<file path="config.mk">
export PLATFORM = asap7
export DESIGN_NAME = rc4_phase_sequencer
export DESIGN_NICKNAME = d
export VERILOG_FILES = /design/src/rtl/rc4_phase_sequencer.sv
export SDC_FILE = /design/constraint.sdc
export NUM_CORES = 1
export LEC_CHECK = 0
export ABC_AREA = 1
export BUFFER_PORTS_ARGS = -buffer_cell BUFx2_ASAP7_75t_R
export CAP_MARGIN = 20
export CORE_UTILIZATION = 49
export CORNER = WC
export CTS_BUF_LIST = BUFx8_ASAP7_75t_R
export CTS_CLUSTER_SIZE = 10
export DETAILED_ROUTE_END_ITERATION = 10
export PLACE_DENSITY = 0.95
export SLEW_MARGIN = 0
export SYNTH_ARGS = -nofsm -noshare
export SYNTH_HDL_FRONTEND = slang
export SYNTH_SLANG_ARGS = --single-unit
</file>
<file path="constraint.sdc">
# times in ps, capacitances in fF
create_clock -name CLOCK_50 -period 745 [get_ports CLOCK_50]
set_clock_uncertainty 5 [all_clocks]
set_input_delay 111.75 -clock CLOCK_50 [delete_from_list [all_inputs] [get_ports CLOCK_50]]
set_output_delay 111.75 -clock CLOCK_50 [all_outputs]
set_load 0.5 [all_outputs]
</file>
<file path="src/rtl/rc4_phase_sequencer.sv">
// rc4_phase_sequencer: top-level sequencer running the RC4 INIT -> SHUFFLE -> DECRYPT sub-FSMs
// and muxing their S-memory requests onto one port. Optional DECRYPT phase: `define DECRYPT_PHASE_EN.
`timescale 1ns/1ps
`default_nettype none
// +--------------------------------------------------------------------------+
// | Module : rc4_phase_sequencer                                             |
// | Brief  : phase sequencer with per-phase timeout and shared S-memory mux  |
// | Rev    : 1.0                                                             |
// +--------------------------------------------------------------------------+
module rc4_phase_sequencer #(
  parameter int TIMEOUT_CYCLES = 1024
) (
  input  logic       CLOCK_50,
  input  logic       reset_n,
  input  logic       start,
  input  logic       key_changed,
  output logic       init_start,
  output logic       shuf_start,
  output logic       dec_start,
  input  logic       init_done,
  input  logic       shuf_done,
  input  logic       dec_done,
  input  logic [7:0] init_addr,
  input  logic [7:0] shuf_addr,
  input  logic [7:0] dec_addr,
  input  logic [7:0] init_data,
  input  logic [7:0] shuf_data,
  input  logic [7:0] dec_data,
  input  logic       init_wren,
  input  logic       shuf_wren,
  input  logic       dec_wren,
  output logic [7:0] s_addr,
  output logic [7:0] s_data,
  output logic       s_wren,
  output logic       sub_reset,
  output logic       busy,
  output logic       done,
  output logic       error,
  output logic [2:0] phase
);

  localparam int            TW     = $clog2(TIMEOUT_CYCLES + 1);
  localparam logic [TW-1:0] TLIMIT = TW'(TIMEOUT_CYCLES - 1);

  localparam logic [2:0] ST_IDLE  = 3'd0;
  localparam logic [2:0] ST_INIT  = 3'd1;
  localparam logic [2:0] ST_SHUF  = 3'd2;
  localparam logic [2:0] ST_DEC   = 3'd3;
  localparam logic [2:0] ST_DONE  = 3'd4;
  localparam logic [2:0] ST_ERROR = 3'd5;
  localparam logic [2:0] ST_ABORT = 3'd6;

  logic [2:0]    state_q, state_d;
  logic [TW-1:0] timer_q, timer_d;
  logic          active_q;
  logic          timeout_q;

  assign active_q  = (state_q == ST_INIT) || (state_q == ST_SHUF) || (state_q == ST_DEC);
  assign timeout_q = (timer_q >= TLIMIT);

  always_ff @(posedge CLOCK_50 or negedge reset_n) begin
    if (!reset_n) begin
      state_q <= ST_IDLE;
      timer_q <= '0;
    end else begin
      state_q <= state_d;
      timer_q <= timer_d;
    end
  end

  // Abort outranks everything outside IDLE; a phase's own done outranks its timeout.
  always_comb begin
    state_d = state_q;
    if (key_changed && (state_q != ST_IDLE) && (state_q != ST_ABORT)) begin
      state_d = ST_ABORT;
    end else begin
      case (state_q)
        ST_IDLE, ST_DONE, ST_ERROR: if (start) state_d = ST_INIT;
        ST_INIT: begin
          if (init_done)      state_d = ST_SHUF;
          else if (timeout_q) state_d = ST_ERROR;
        end
        ST_SHUF: begin
`ifdef DECRYPT_PHASE_EN
          if (shuf_done)      state_d = ST_DEC;
`else
          if (shuf_done)      state_d = ST_DONE;
`endif
          else if (timeout_q) state_d = ST_ERROR;
        end
`ifdef DECRYPT_PHASE_EN
        ST_DEC: begin
          if (dec_done)       state_d = ST_DONE;
          else if (timeout_q) state_d = ST_ERROR;
        end
`endif
        ST_ABORT: state_d = ST_INIT;
        default:  state_d = ST_IDLE;
      endcase
    end
  end

  // Timer restarts at every phase entry and saturates instead of wrapping.
  always_comb begin
    timer_d = '0;
    if (active_q && (state_d == state_q)) begin
      timer_d = (&timer_q) ? timer_q : timer_q + TW'(1);
    end
  end

  always_comb begin
    phase      = state_q;
    busy       = active_q || (state_q == ST_ABORT);
    done       = (state_q == ST_DONE);
    error      = (state_q == ST_ERROR);
    sub_reset  = (state_q == ST_ABORT);
    init_start = (state_q == ST_INIT) && (timer_q == '0);
    shuf_start = (state_q == ST_SHUF) && (timer_q == '0);
`ifdef DECRYPT_PHASE_EN
    dec_start  = (state_q == ST_DEC)  && (timer_q == '0);
`else
    dec_start  = 1'b0;
`endif
    s_addr = 8'h00;
    s_data = 8'h00;
    s_wren = 1'b0;
    case (state_q)
      ST_INIT: begin
        s_addr = init_addr;
        s_data = init_data;
        s_wren = init_wren;
      end
      ST_SHUF: begin
        s_addr = shuf_addr;
        s_data = shuf_data;
        s_wren = shuf_wren;
      end
`ifdef DECRYPT_PHASE_EN
      ST_DEC: begin
        s_addr = dec_addr;
        s_data = dec_data;
        s_wren = dec_wren;
      end
`endif
      default: ;
    endcase
  end

`ifndef DECRYPT_PHASE_EN
  logic w_unused_dec;
  assign w_unused_dec = ^{dec_done, dec_addr, dec_data, dec_wren};
`endif

endmodule
`default_nettype wire
</file>
Word level (Yosys, flattened, before mapping)
Index checks and enable logic that the tools add are counted.
- input bits: 58
- output and inout port bits: 27
- word-level logic and storage cells: 37
- register bits: 14
- mux-type cells: 11
- eq/ne operators: 9
- order comparisons: 1
- reductions and logical operators: 13
- $add $sub $neg: 1
- operators by type and width (operator ; number):
    $pmux 8 s2 ; 2
    $mux 11 ; 2
    $mux 3 ; 5
    $pmux 3 s4 ; 1
    $add 11x1->11 const B ; 1
    $ge 11x10->1 const B ; 1
    $logic_not 11->1 ; 1
    $reduce_and 11->1 ; 1
    $eq 3x3->1 const B ; 3
    $eq 3x2->1 const B ; 2
    $logic_and 1x1->1 ; 5
    $eq 3x1->1 const B ; 1
    $eq 3x3->1 ; 1
    $logic_not 3->1 ; 1
    $logic_or 1x1->1 ; 3
    $ne 3x3->1 const B ; 1
    $reduce_bool 3->1 ; 1
    $reduce_or 3->1 ; 1
    $ne 2x2->1 const B ; 1
    $pmux 1 s2 ; 1

Depth between registers and ports, before layout
Gate-level depths: netlist of the first run.
- depth in word-level cells: 8
- mapped depth: 9
- gate-level depth less buffers: 7

Worst setup path before layout of the first run
Ideal clock, no wire load.
- path type: register -> output
- from: register state_q[0] (netlist: phase[0])
- to: output s_addr[0]
- setup slack: 314.3 ps
- path buffers: 1
- cell stages (with the launch flop): 5
- arrival time: 314.0 ps
- data required time: 628.2 ps
- cell sequence: DFFASRHQNx1 > INVx3 > AND3x1 > BUFx2 > AO22x1
- word-level cells in the longest chain between the ends: 2
- elaborated cells on any way between the ends: 3
- those cells by class: eq/ne (2); mux (1)
- ends and longest elaborated chain (item ; RTL line ; RTL):
    start: declaration ; 53 ; logic [2:0] state_q, state_d;
    start signal: assignment ; 66 ; state_q <= state_d;
    $eq 3x2->1 or $eq 3x1->1 (tied branches) ; 127 ; case (state_q)
    $pmux 8 s2 (*) ; 127 ;
    end: declaration ; 32 ; output logic [7:0] s_addr,
Mark *: on every way between the ends. The rest lies on a longest branch, timed or not.

Final worst setup path of the first run
- from: register state_q[0] (netlist: phase[0])
- to: output s_addr[3]
Same word-level chain as after synthesis.

==> results.toml, run 1 <==
[drt]
ant_nets = 0
dr_wl_m3_um = 168
drc_errors = 0
dr_total_vias = 1381
dr.max_layer_used = "M5"
wl_m2_um = 125
vias_per_cell = 5.80
drtPass1Iterations = 4
wl_um = 392
wl_per_cell_um = 1.65
drtIter0Drc = 8
m4_length_um = 84

[timing]
hold_slack_ps = 50.3
rsz0062_at_grt = "no"
slew_headroom_pct = 32.4
worstMarginPinSlew_ps = 216
timing.fmax_mhz = 1840
min_period_ps = 545
finalHoldViolCount = 0
fin_crit_sh_pct = 73.1
setup_violations = 0
slew_viol_final = 0
fin_setup_tns_ps = 0

[critical_path]
crit_slowest_cell = "DFFASRHQNx1"
cpPeakStageDelay_ps = 133
cp_max_fo = 19
cp.required_ps = 628
path_class = "reg2out"
cp-end-kind = "primary output"
worst-endpoint-arrival_ps = 428
path_cells = "INVx3 -> AND3x1 -> AO22x1 -> BUFx2"
reg2reg_setup_slack_ps = 271
startpoint_type = "register"

[cells_and_area]
n_fill_cell = 177
diodes = 0
final_nets = 255
drive_gt1_share_pct = 44.4
area_growth_pct = 36.9

[clock_tree]
cts.clk_slew.worst_paths_ps = 18
cts_buffers = 3
clockBufferDepth = 2
postCtsSetupRepairBufs = 0
cts_max_level = 1
cts.sinks = 13
cts_resized = 0
holdBufCountCts = 0
insertion_delay_ps = 61
cts_tree = "built"
root_buffer = "BUFx8"

[power_and_ir_drop]
p_clk_share_pct = 16.1
switching_power_uw = 45.2
combinationalPowerShare_pct = 61.9
ir_drop_mv = 2.14
p_per_area_nw_per_um2 = 4340
switching_share_pct = 44.5
p_leak_nw = 239
intPower_uw = 56.1
p_seq_share_pct = 22.0

[synthesis]
ys_warn_count = 1
ys.flop_type = "DFFASRHQNx1"
synth.most_common_cell = "AO22x1"
synth_area_leaders = "DFFASRHQNx1 (29%), NOR3x1 (13%), AO22x1 (13%)"
netlist_area_sq_um = 17.1
synth_cell_types = 29
synth_top_area_share_pct = 28.8
seq_area_frac_synth_pct = 28.8
synth_area_leader_cell = "DFFASRHQNx1"
synthCells = 122
synthArstFlopShare_pct = 100
synth_commonest_cells = "AO22x1 (17), NOR3x1 (14), DFFASRHQNx1 (13)"
ys_ff_latch = 13
synth_area_per_cell_sq_um = 0.140

[grt]
grtUsageTotal_pct = 7.96
grt_max_degree = 20
grt_pass1_wl_um = 607
overflow = 0
grt_pass1_vias = 1336

[flow_run]
drv_cap = 0

[run_status]
outcome = "complete, no violations"

[floorplan]
coreArea_sq_um = 33.1
ioPinCount = 85
initial_core_util_pct = 51.7
rows = 21
die_area_sq_um = 62.5
die_w_um = 7.91
chipHeight_um = 7.91

[placed_design]
hpwlAfterDp_um = 337
gp_congestion = 0.569
port_buffers = 65

[worst_hold_path]
hp-class = "in2async"
## registers in the layout (all words and copies together), names as in the netlist
register and flops:
phase 3, timer_q 10
## power by group through the flow
stage / sequential, mW / clock (mW) / combinational, mW
after global routing: 0.0226 / 0.0175 / 0.0664
after detailed placement: 0.0225 / 0 / 0.0632
after CTS: 0.0222 / 0.0166 / 0.0633
after floorplan: 0.0179 / 0 / 0.0521
after global placement: 0.0223 / 0 / 0.0626
final: 0.0223 / 0.0164 / 0.0629
## cells by family (layout without fill, tap and decap cells)
logic type	Yosys count	count (layout)	synth area share, %
simple gates	49	49	35.0
compound gates	29	29	21.0
buf+inv	23	85	9.04
flops	13	13	28.8
xor+xnor	6	6	5.63
other cells	2	14	0.512
## metrics by stage
step / util [%] / area [sq um] / std cells / setup WS (ps) / power, mW
global placement: 69.0 / 22.8 / 234 / 272 / 0.0849
global route: 70.8 / 23.4 / 238 / 185 / 0.107
CTS: 70.8 / 23.4 / 238 / 201 / 0.102
detailed placement: 69.0 / 22.8 / 234 / 269 / 0.0857
floorplan: - / 17.6 / 134 / 314 / 0.0700
finish: 70.8 / 23.4 / 238 / 200 / 0.102
## worst max-delay path, delay by kind of cell, from the launching register on
family          cells  cell delay [ps]
flops               1              133
simple gates        1              101
buf+inv             2               73
compound gates      1               58
## routing by layer
layer | up-vias | global-route usage (%)
M6 | 0 | 0
M3 | 108 | 15.4
M2 | 706 | 16.4
M5 | 0 | 3.50
M7 | - | 0
M1 | 549 | -
M4 | 18 | 3.99
## cell usage in the layout, fill, tap and decap left out
cell type,count
AND2x2,4
AND3x1,3
AND4x1,2
AND5x1,1
AO21x1,2
AO221x1,1
AO22x1,17
AOI21x1,3
BUFx2,65
BUFx8,3
DFFASRHQNx1,13
INVx1,13
INVx2,1
INVx3,3
NAND2x1,8
NAND2x2,1
NAND3x1,2
NAND3x2,1
NOR2x1,11
NOR3x1,14
NOR3x2,1
OA21x2,1
OAI21x1,5
OR2x2,1
TIEHIx1,13
TIELOx1,1
XNOR2x2,2
XOR2x2,4
## worst paths after layout
path / endpoint / startpoint / depth (start not counted)
min: timer_q[5] / reset_n / 1
min reg2reg: timer_q[9] / timer_q[9] / 3
max in group asynchronous: timer_q[9] / reset_n / 1
max reg2reg: timer_q[7] / phase[2] / 6
max: s_addr[3] / phase[0] / 4
min in group CLOCK_50: phase[1] / init_done / 2
## layout make-up
| class | instances | area, sq um | area share, % |
|---|---|---|---|
| well taps | 42 | 1.22 | 5.23 |
| repair buffers | 65 | 4.74 | 20.2 |
| clock inverters | 1 | 0.0437 | 0.187 |
| inverters | 16 | 0.802 | 3.43 |
| tie cells | 14 | 0.612 | 2.62 |
| clock buffers | 3 | 0.525 | 2.24 |
| multi-input cells | 84 | 10.5 | 45.0 |
| flip-flops and latches | 13 | 4.93 | 21.1 |
No activity file was read; power rests on OpenSTA's default activity.
==> inputs of run 2 (changes only) <==
--- a/config.mk
+++ b/config.mk
@@ -5,15 +5,15 @@
 export SDC_FILE = /design/constraint.sdc
 export NUM_CORES = 1
 export LEC_CHECK = 0
-export ABC_AREA = 1
+export ABC_AREA = 0
 export BUFFER_PORTS_ARGS = -buffer_cell BUFx2_ASAP7_75t_R
 export CAP_MARGIN = 20
-export CORE_UTILIZATION = 49
+export CORE_UTILIZATION = 44
 export CORNER = WC
 export CTS_BUF_LIST = BUFx8_ASAP7_75t_R
 export CTS_CLUSTER_SIZE = 10
 export DETAILED_ROUTE_END_ITERATION = 10
-export PLACE_DENSITY = 0.95
+export PLACE_DENSITY = 0.91
 export SLEW_MARGIN = 0
 export SYNTH_ARGS = -nofsm -noshare
 export SYNTH_HDL_FRONTEND = slang
==> constraint.sdc (replaced) <==
# times in ps, capacitances in fF
create_clock -name CLOCK_50 -period 530 [get_ports CLOCK_50]
set_clock_uncertainty 5 [all_clocks]
set_input_delay 79.5 -clock CLOCK_50 [delete_from_list [all_inputs] [get_ports CLOCK_50]]
set_output_delay 79.5 -clock CLOCK_50 [all_outputs]
set_load 0.5 [all_outputs]
==> results.toml, run 2 <==
[run_status]
outcome = "complete, no violations"

[clock_tree]
insertion_delay_ps = 61
clockBufferDepth = 2
cts_tree = "built"
root_buffer = "BUFx8"
holdBufCountCts = 0
cts.clk_slew.worst_paths_ps = 18
cts_max_level = 1
cts_buffers = 3
postCtsSetupRepairBufs = 0
cts.sinks = 13
cts_resized = 0

[timing]
timing.fmax_mhz = 2000
slew_headroom_pct = 39.1
min_period_ps = 499
fin_setup_tns_ps = 0
worstMarginPinSlew_ps = 195
fin_crit_sh_pct = 94.1
setup_violations = 0
slew_viol_final = 0
rsz0062_at_grt = "no"
finalHoldViolCount = 0

[critical_path]
cp_max_fo = 20
r2r_cells = 4
startpoint_type = "register"
worst-endpoint-arrival_ps = 414
cp-end-kind = "primary output"
cp.required_ps = 446
path_class = "reg2out"
reg2reg_setup_slack_ps = 43

[floorplan]
ioPinCount = 85
die_w_um = 7.84
die_area_sq_um = 61.4
rows = 21
chipHeight_um = 7.84
coreArea_sq_um = 32.8
initial_core_util_pct = 45.8

[power_and_ir_drop]
p_seq_share_pct = 18.1
p_leak_nw = 234
switching_share_pct = 39.8
ir_drop_mv = 3.62
intPower_uw = 82.7
p_clk_share_pct = 16.9
p_per_area_nw_per_um2 = 6450
switching_power_uw = 54.9
combinationalPowerShare_pct = 65.1

[synthesis]
synthCells = 107
synth_cell_types = 29
ys.flop_type = "DFFASRHQNx1"
synth.most_common_cell = "AO22x1"
synth_area_leader_cell = "DFFASRHQNx1"
netlist_area_sq_um = 15.0
synth_commonest_cells = "AO22x1 (17), DFFASRHQNx1 (13), AND4x2 (8)"
synth_area_leaders = "DFFASRHQNx1 (33%), AO22x1 (15%), AND4x2 (6.2%)"
ys_warn_count = 1
synth_top_area_share_pct = 32.8
seq_area_frac_synth_pct = 32.8
ys_ff_latch = 13
synth_area_per_cell_sq_um = 0.140
synthArstFlopShare_pct = 100

[drt]
wl_m2_um = 133
m4_length_um = 72
drc_errors = 0
drtIter0Drc = 33
wl_per_cell_um = 1.74
drtPass1Iterations = 2
wl_um = 389
vias_per_cell = 6.43
dr_wl_m3_um = 170
dr_total_vias = 1433
ant_nets = 0

[cells_and_area]
drive_gt1_share_pct = 51.9
final_common_cell = "BUFx2"
area_growth_pct = 42.5
n_fill_cell = 164
diodes = 0
top_register = "timer_q"
mostFrequentLayoutCells = "BUFx2 (68), AO22x1 (17), DFFASRHQNx1 (13), TIEHIx1 (13), AND4x2 (8)"
layoutNonFillerInstCount = 223
final_nets = 240
largest_reg_flops = 10

[worst_hold_path]
hp-class = "in2async"

[grt]
grt_pass1_wl_um = 615
grt_max_degree = 21
grtUsageTotal_pct = 7.95
grt_pass1_vias = 1322
overflow = 0

[placed_design]
dpl.cell_count = 219
port_buffers = 65
hpwlAfterDp_um = 322
gp_congestion = 0.522

[flow_run]
drv_cap = 0
-- run 2: changes by cell type after synthesis, sizes merged, moves of 3 or more --
cell   before  now
NOR3       15    0
INV        16    5
NOR2       11    0
AND4        2   10
OR3         0    7
BUF         7   10
NAND2       9    6
NAND3       3    0
OR4         0    3
-- run 2: cell type report --
class	count	area [sq um]	area share, %
Clock inverter	1	0.0437	0.205
Clock buffer	3	0.525	2.46
Timing Repair Buffer	68	4.96	23.2
Tap cell	42	1.22	5.73
Tie cell	14	0.612	2.86
Inverter	5	0.233	1.09
Multi-Input combinational cell	77	8.85	41.4
Sequential cell	13	4.93	23.1
-- run 2: cell families (layout without fill, tap and decap cells) --
kind of cell / Yosys count / count (layout) / synth area share, %
DFF: 13 / 13 / 32.8
and+or+nand+nor: 40 / 40 / 26.4
other: 2 / 14 / 0.583
AOI/OAI and AO/OA: 32 / 32 / 27.2
xor gates and xnor gates: 5 / 5 / 5.34
buffers and inverters: 15 / 77 / 7.58
-- run 2: layer usage --
layer	GRT usage, %	share of wire, %
M3	15.1	44
M7	0	0
M2	17.7	34
M4	3.89	19
M6	0	0
M5	2.59	3.3
-- run 2: stage by stage --
| stage | total power [mW] | hold slack, ps | area (sq um) | util, % | setup WS, ps |
|---|---|---|---|---|---|
| detailed placement | 0.115 | 88.5 | 20.8 | 63.5 | 45.4 |
| global route | 0.144 | 18.5 | 21.4 | 65.2 | 11.1 |
| global placement | 0.113 | 87.8 | 20.8 | 63.5 | 58.8 |
| floorplan | 0.0887 | 46.3 | 15.5 | - | 115 |
| finish | 0.138 | 19.0 | 21.4 | 65.2 | 31.1 |
| CTS | 0.138 | 19.1 | 21.4 | 65.2 | 31.2 |
-- run 2: critical path: stages (launching register included) --
cell and delay (ps):
DFFASRHQNx1 87, BUFx2 57, AND3x1 111, AO22x1 67
BUFx2 28
-- run 2: final timing paths --
path | start | endpoint
setup / recovery | phase[0] | s_addr[1]
hold / removal | reset_n | timer_q[1]
setup reg to reg | phase[0] | phase[2]
hold reg to reg | timer_q[8] | timer_q[8]
max in group asynchronous | reset_n | phase[2]
min in group CLOCK_50 | key_changed | phase[0]
-- run 2: power by group through the flow --
stage | logic, mW | registers (mW) | clock network, mW
after floorplan | 0.0644 | 0.0243 | 0
after global placement | 0.0877 | 0.0250 | 0
after detailed placement | 0.0896 | 0.0253 | 0
after CTS | 0.0897 | 0.0250 | 0.0233
after global routing | 0.0941 | 0.0253 | 0.0245
final | 0.0897 | 0.0249 | 0.0232
==> inputs of run 3 (changes only) <==
==> constraint.sdc (replaced) <==
# times in ps, capacitances in fF
create_clock -name CLOCK_50 -period 530 [get_ports CLOCK_50]
set_clock_uncertainty 5 [all_clocks]
set_input_delay 0 -clock CLOCK_50 [delete_from_list [all_inputs] [get_ports CLOCK_50]]
set_output_delay 0 -clock CLOCK_50 [all_outputs]
set_load 0.5 [all_outputs]
==> results.toml, run 3 (same netlist as run 2, synthesis figures left out) <==
[critical_path]
path_cells = "INVx1 -> OA211x2 -> AOI221x1 -> AND5x1"
cp.buffers_inverters = 1
r2r_cells = 4
cp.required_ps = 554
cp_max_fo = 11
cpPeakStageDelay_ps = 115
path_depth = 4
path_class = "reg2reg"
cp-end-kind = "register"
r2r_start = "phase[2]"
crit_slowest_cell = "DFFASRHQNx1"
worstSetupStartpoint = "phase[2]"
cpLargestDelayFamily = "compound AO/OA/AOI/OAI gates"
regToRegEndpoint = "timer_q[2]"
reg2reg_setup_slack_ps = 56
worst-endpoint-arrival_ps = 499
crit_path_end = "timer_q[2]"
startpoint_type = "register"

[cells_and_area]
diodes = 0
design_area_sq_um = 21.7
multiInputGateArea_sq_um = 8.85
top_register = "timer_q"
n_fill_cell = 159
largest_reg_flops = 10
mostFrequentLayoutCells = "BUFx2 (73), AO22x1 (17), DFFASRHQNx1 (13), TIEHIx1 (13), AND4x2 (8)"
final_nets = 245
final_common_cell = "BUFx2"
drive_gt1_share_pct = 53.2
ff_latch_area_sq_um = 4.93
area_growth_pct = 44.9

[drt]
drtIter0Drc = 18
wl_m2_um = 126
dr_total_vias = 1449
vias_per_cell = 6.36
drtPass1Iterations = 2
drc_errors = 0
m4_length_um = 78
wl_um = 397
wl_per_cell_um = 1.74
dr_wl_m3_um = 179
ant_nets = 0

[timing]
worstMarginPinSlew_ps = 190
setup_violations = 0
slew_viol_final = 0
finalHoldViolCount = 0
fin_crit_sh_pct = 89.5
rsz0062_at_grt = "no"
layout_setup_ws_ps = 55.7
min_period_ps = 474
timing.fmax_mhz = 2110
fin_setup_tns_ps = 0
slew_headroom_pct = 40.5

[grt]
grt_pass1_vias = 1299
grt_max_degree = 20
busiest_layer = "M2"
m3_usage_pct = 15.7
grt_pass1_wl_um = 616
overflow = 0
grtUsageTotal_pct = 7.93
use_m4_pct = 3.89
grt_use_m2_pct = 16.5

[flow_run]
drv_cap = 0

[placed_design]
dpl_worst_slack_ps = 59.0
port_buffers = 65
hpwlAfterDp_um = 320
dpl_cell_area_sq_um = 20.8
gp_congestion = 0.529

[floorplan]
ioPinCount = 85
die_w_um = 7.84
chipHeight_um = 7.84
die_area_sq_um = 61.4
rows = 21
initial_core_util_pct = 45.8
coreArea_sq_um = 32.8

[clock_tree]
postCtsSetupRepairBufs = 0
root_buffer = "BUFx8"
cts_buffers = 3
clockBufferDepth = 2
insertion_delay_ps = 61
cts_tree = "built"
cts.clk_slew.worst_paths_ps = 19
cts_max_level = 1
cts.sinks = 13

[run_status]
outcome = "complete, no violations"

[power_and_ir_drop]
p_per_area_nw_per_um2 = 6380
p_leak_nw = 240
ir_drop_mv = 3.08

[worst_hold_path]
hp-class = "in2reg"
==> run 3: cell types whose count changed in the layout (fill, tap and decap cells not counted) <==
| cell | previous run | this run |
|---|---|---|
| BUFx2 | 68 | 73 |
==> run 3: how the worst min path moves through the flow <==
stage                     slack, ps   startpoint    endpoint  depth (start not counted)
after floorplan                 -33      reset_n    phase[0]                          0
after global placement            8      reset_n  timer_q[0]                          1
after global routing              5  key_changed    phase[0]                          4
after CTS                         2  key_changed    phase[0]                          4
after detailed placement          9      reset_n  timer_q[1]                          1
final                             3  key_changed    phase[0]                          4
==> run 3: timing repair <==
item | CTS | global route
hold buffers | 5 | 0
hold endpoints to repair | 15 | 0
resized for setup | 0 | 0
==> run 3: final cells by class <==
cell class	count	share of cell area [%]
repair buffers	73	24.5
tie cells	14	2.82
multi-input cells	77	40.7
inverters	5	1.07
well taps	42	5.63
flip-flops and latches	13	22.7
clock buffers	3	2.41
clock inverters	1	0.201
==> run 3: where the power goes <==
group          switching [mW]  internal, mW  total [mW]
sequential            0.00761        0.0206      0.0283
clock                 0.00805        0.0153      0.0233
combinational          0.0398        0.0470      0.0870
total                  0.0554        0.0829       0.139
==> run 3: through the flow <==
step / cells / utilization [%] / hold WS [ps] / total power, mW
global route: 228 / 66.4 / 4.85 / 0.144
CTS: 228 / 66.4 / 1.78 / 0.139
global placement: 219 / 63.5 / 8.30 / 0.112
finish: 228 / 66.4 / 3.36 / 0.139
floorplan: 119 / - / -33.2 / 0.0887
detailed placement: 219 / 63.5 / 8.97 / 0.115
==> run 3: metal layers <==
metal	part of all wire, %	vias to the layer above
M4	20	17
M2	32	733
M5	3.3	0
M6	0	0
M7	0	-
M1	-	557
M3	45	142
==> run 3: worst min-delay path: cells and delay by family <==
family / cells / cell delay (ps)
AOI/OAI and AO/OA: 1 / 24
and+or+nand+nor: 1 / 16
buffers and inverters: 2 / 51
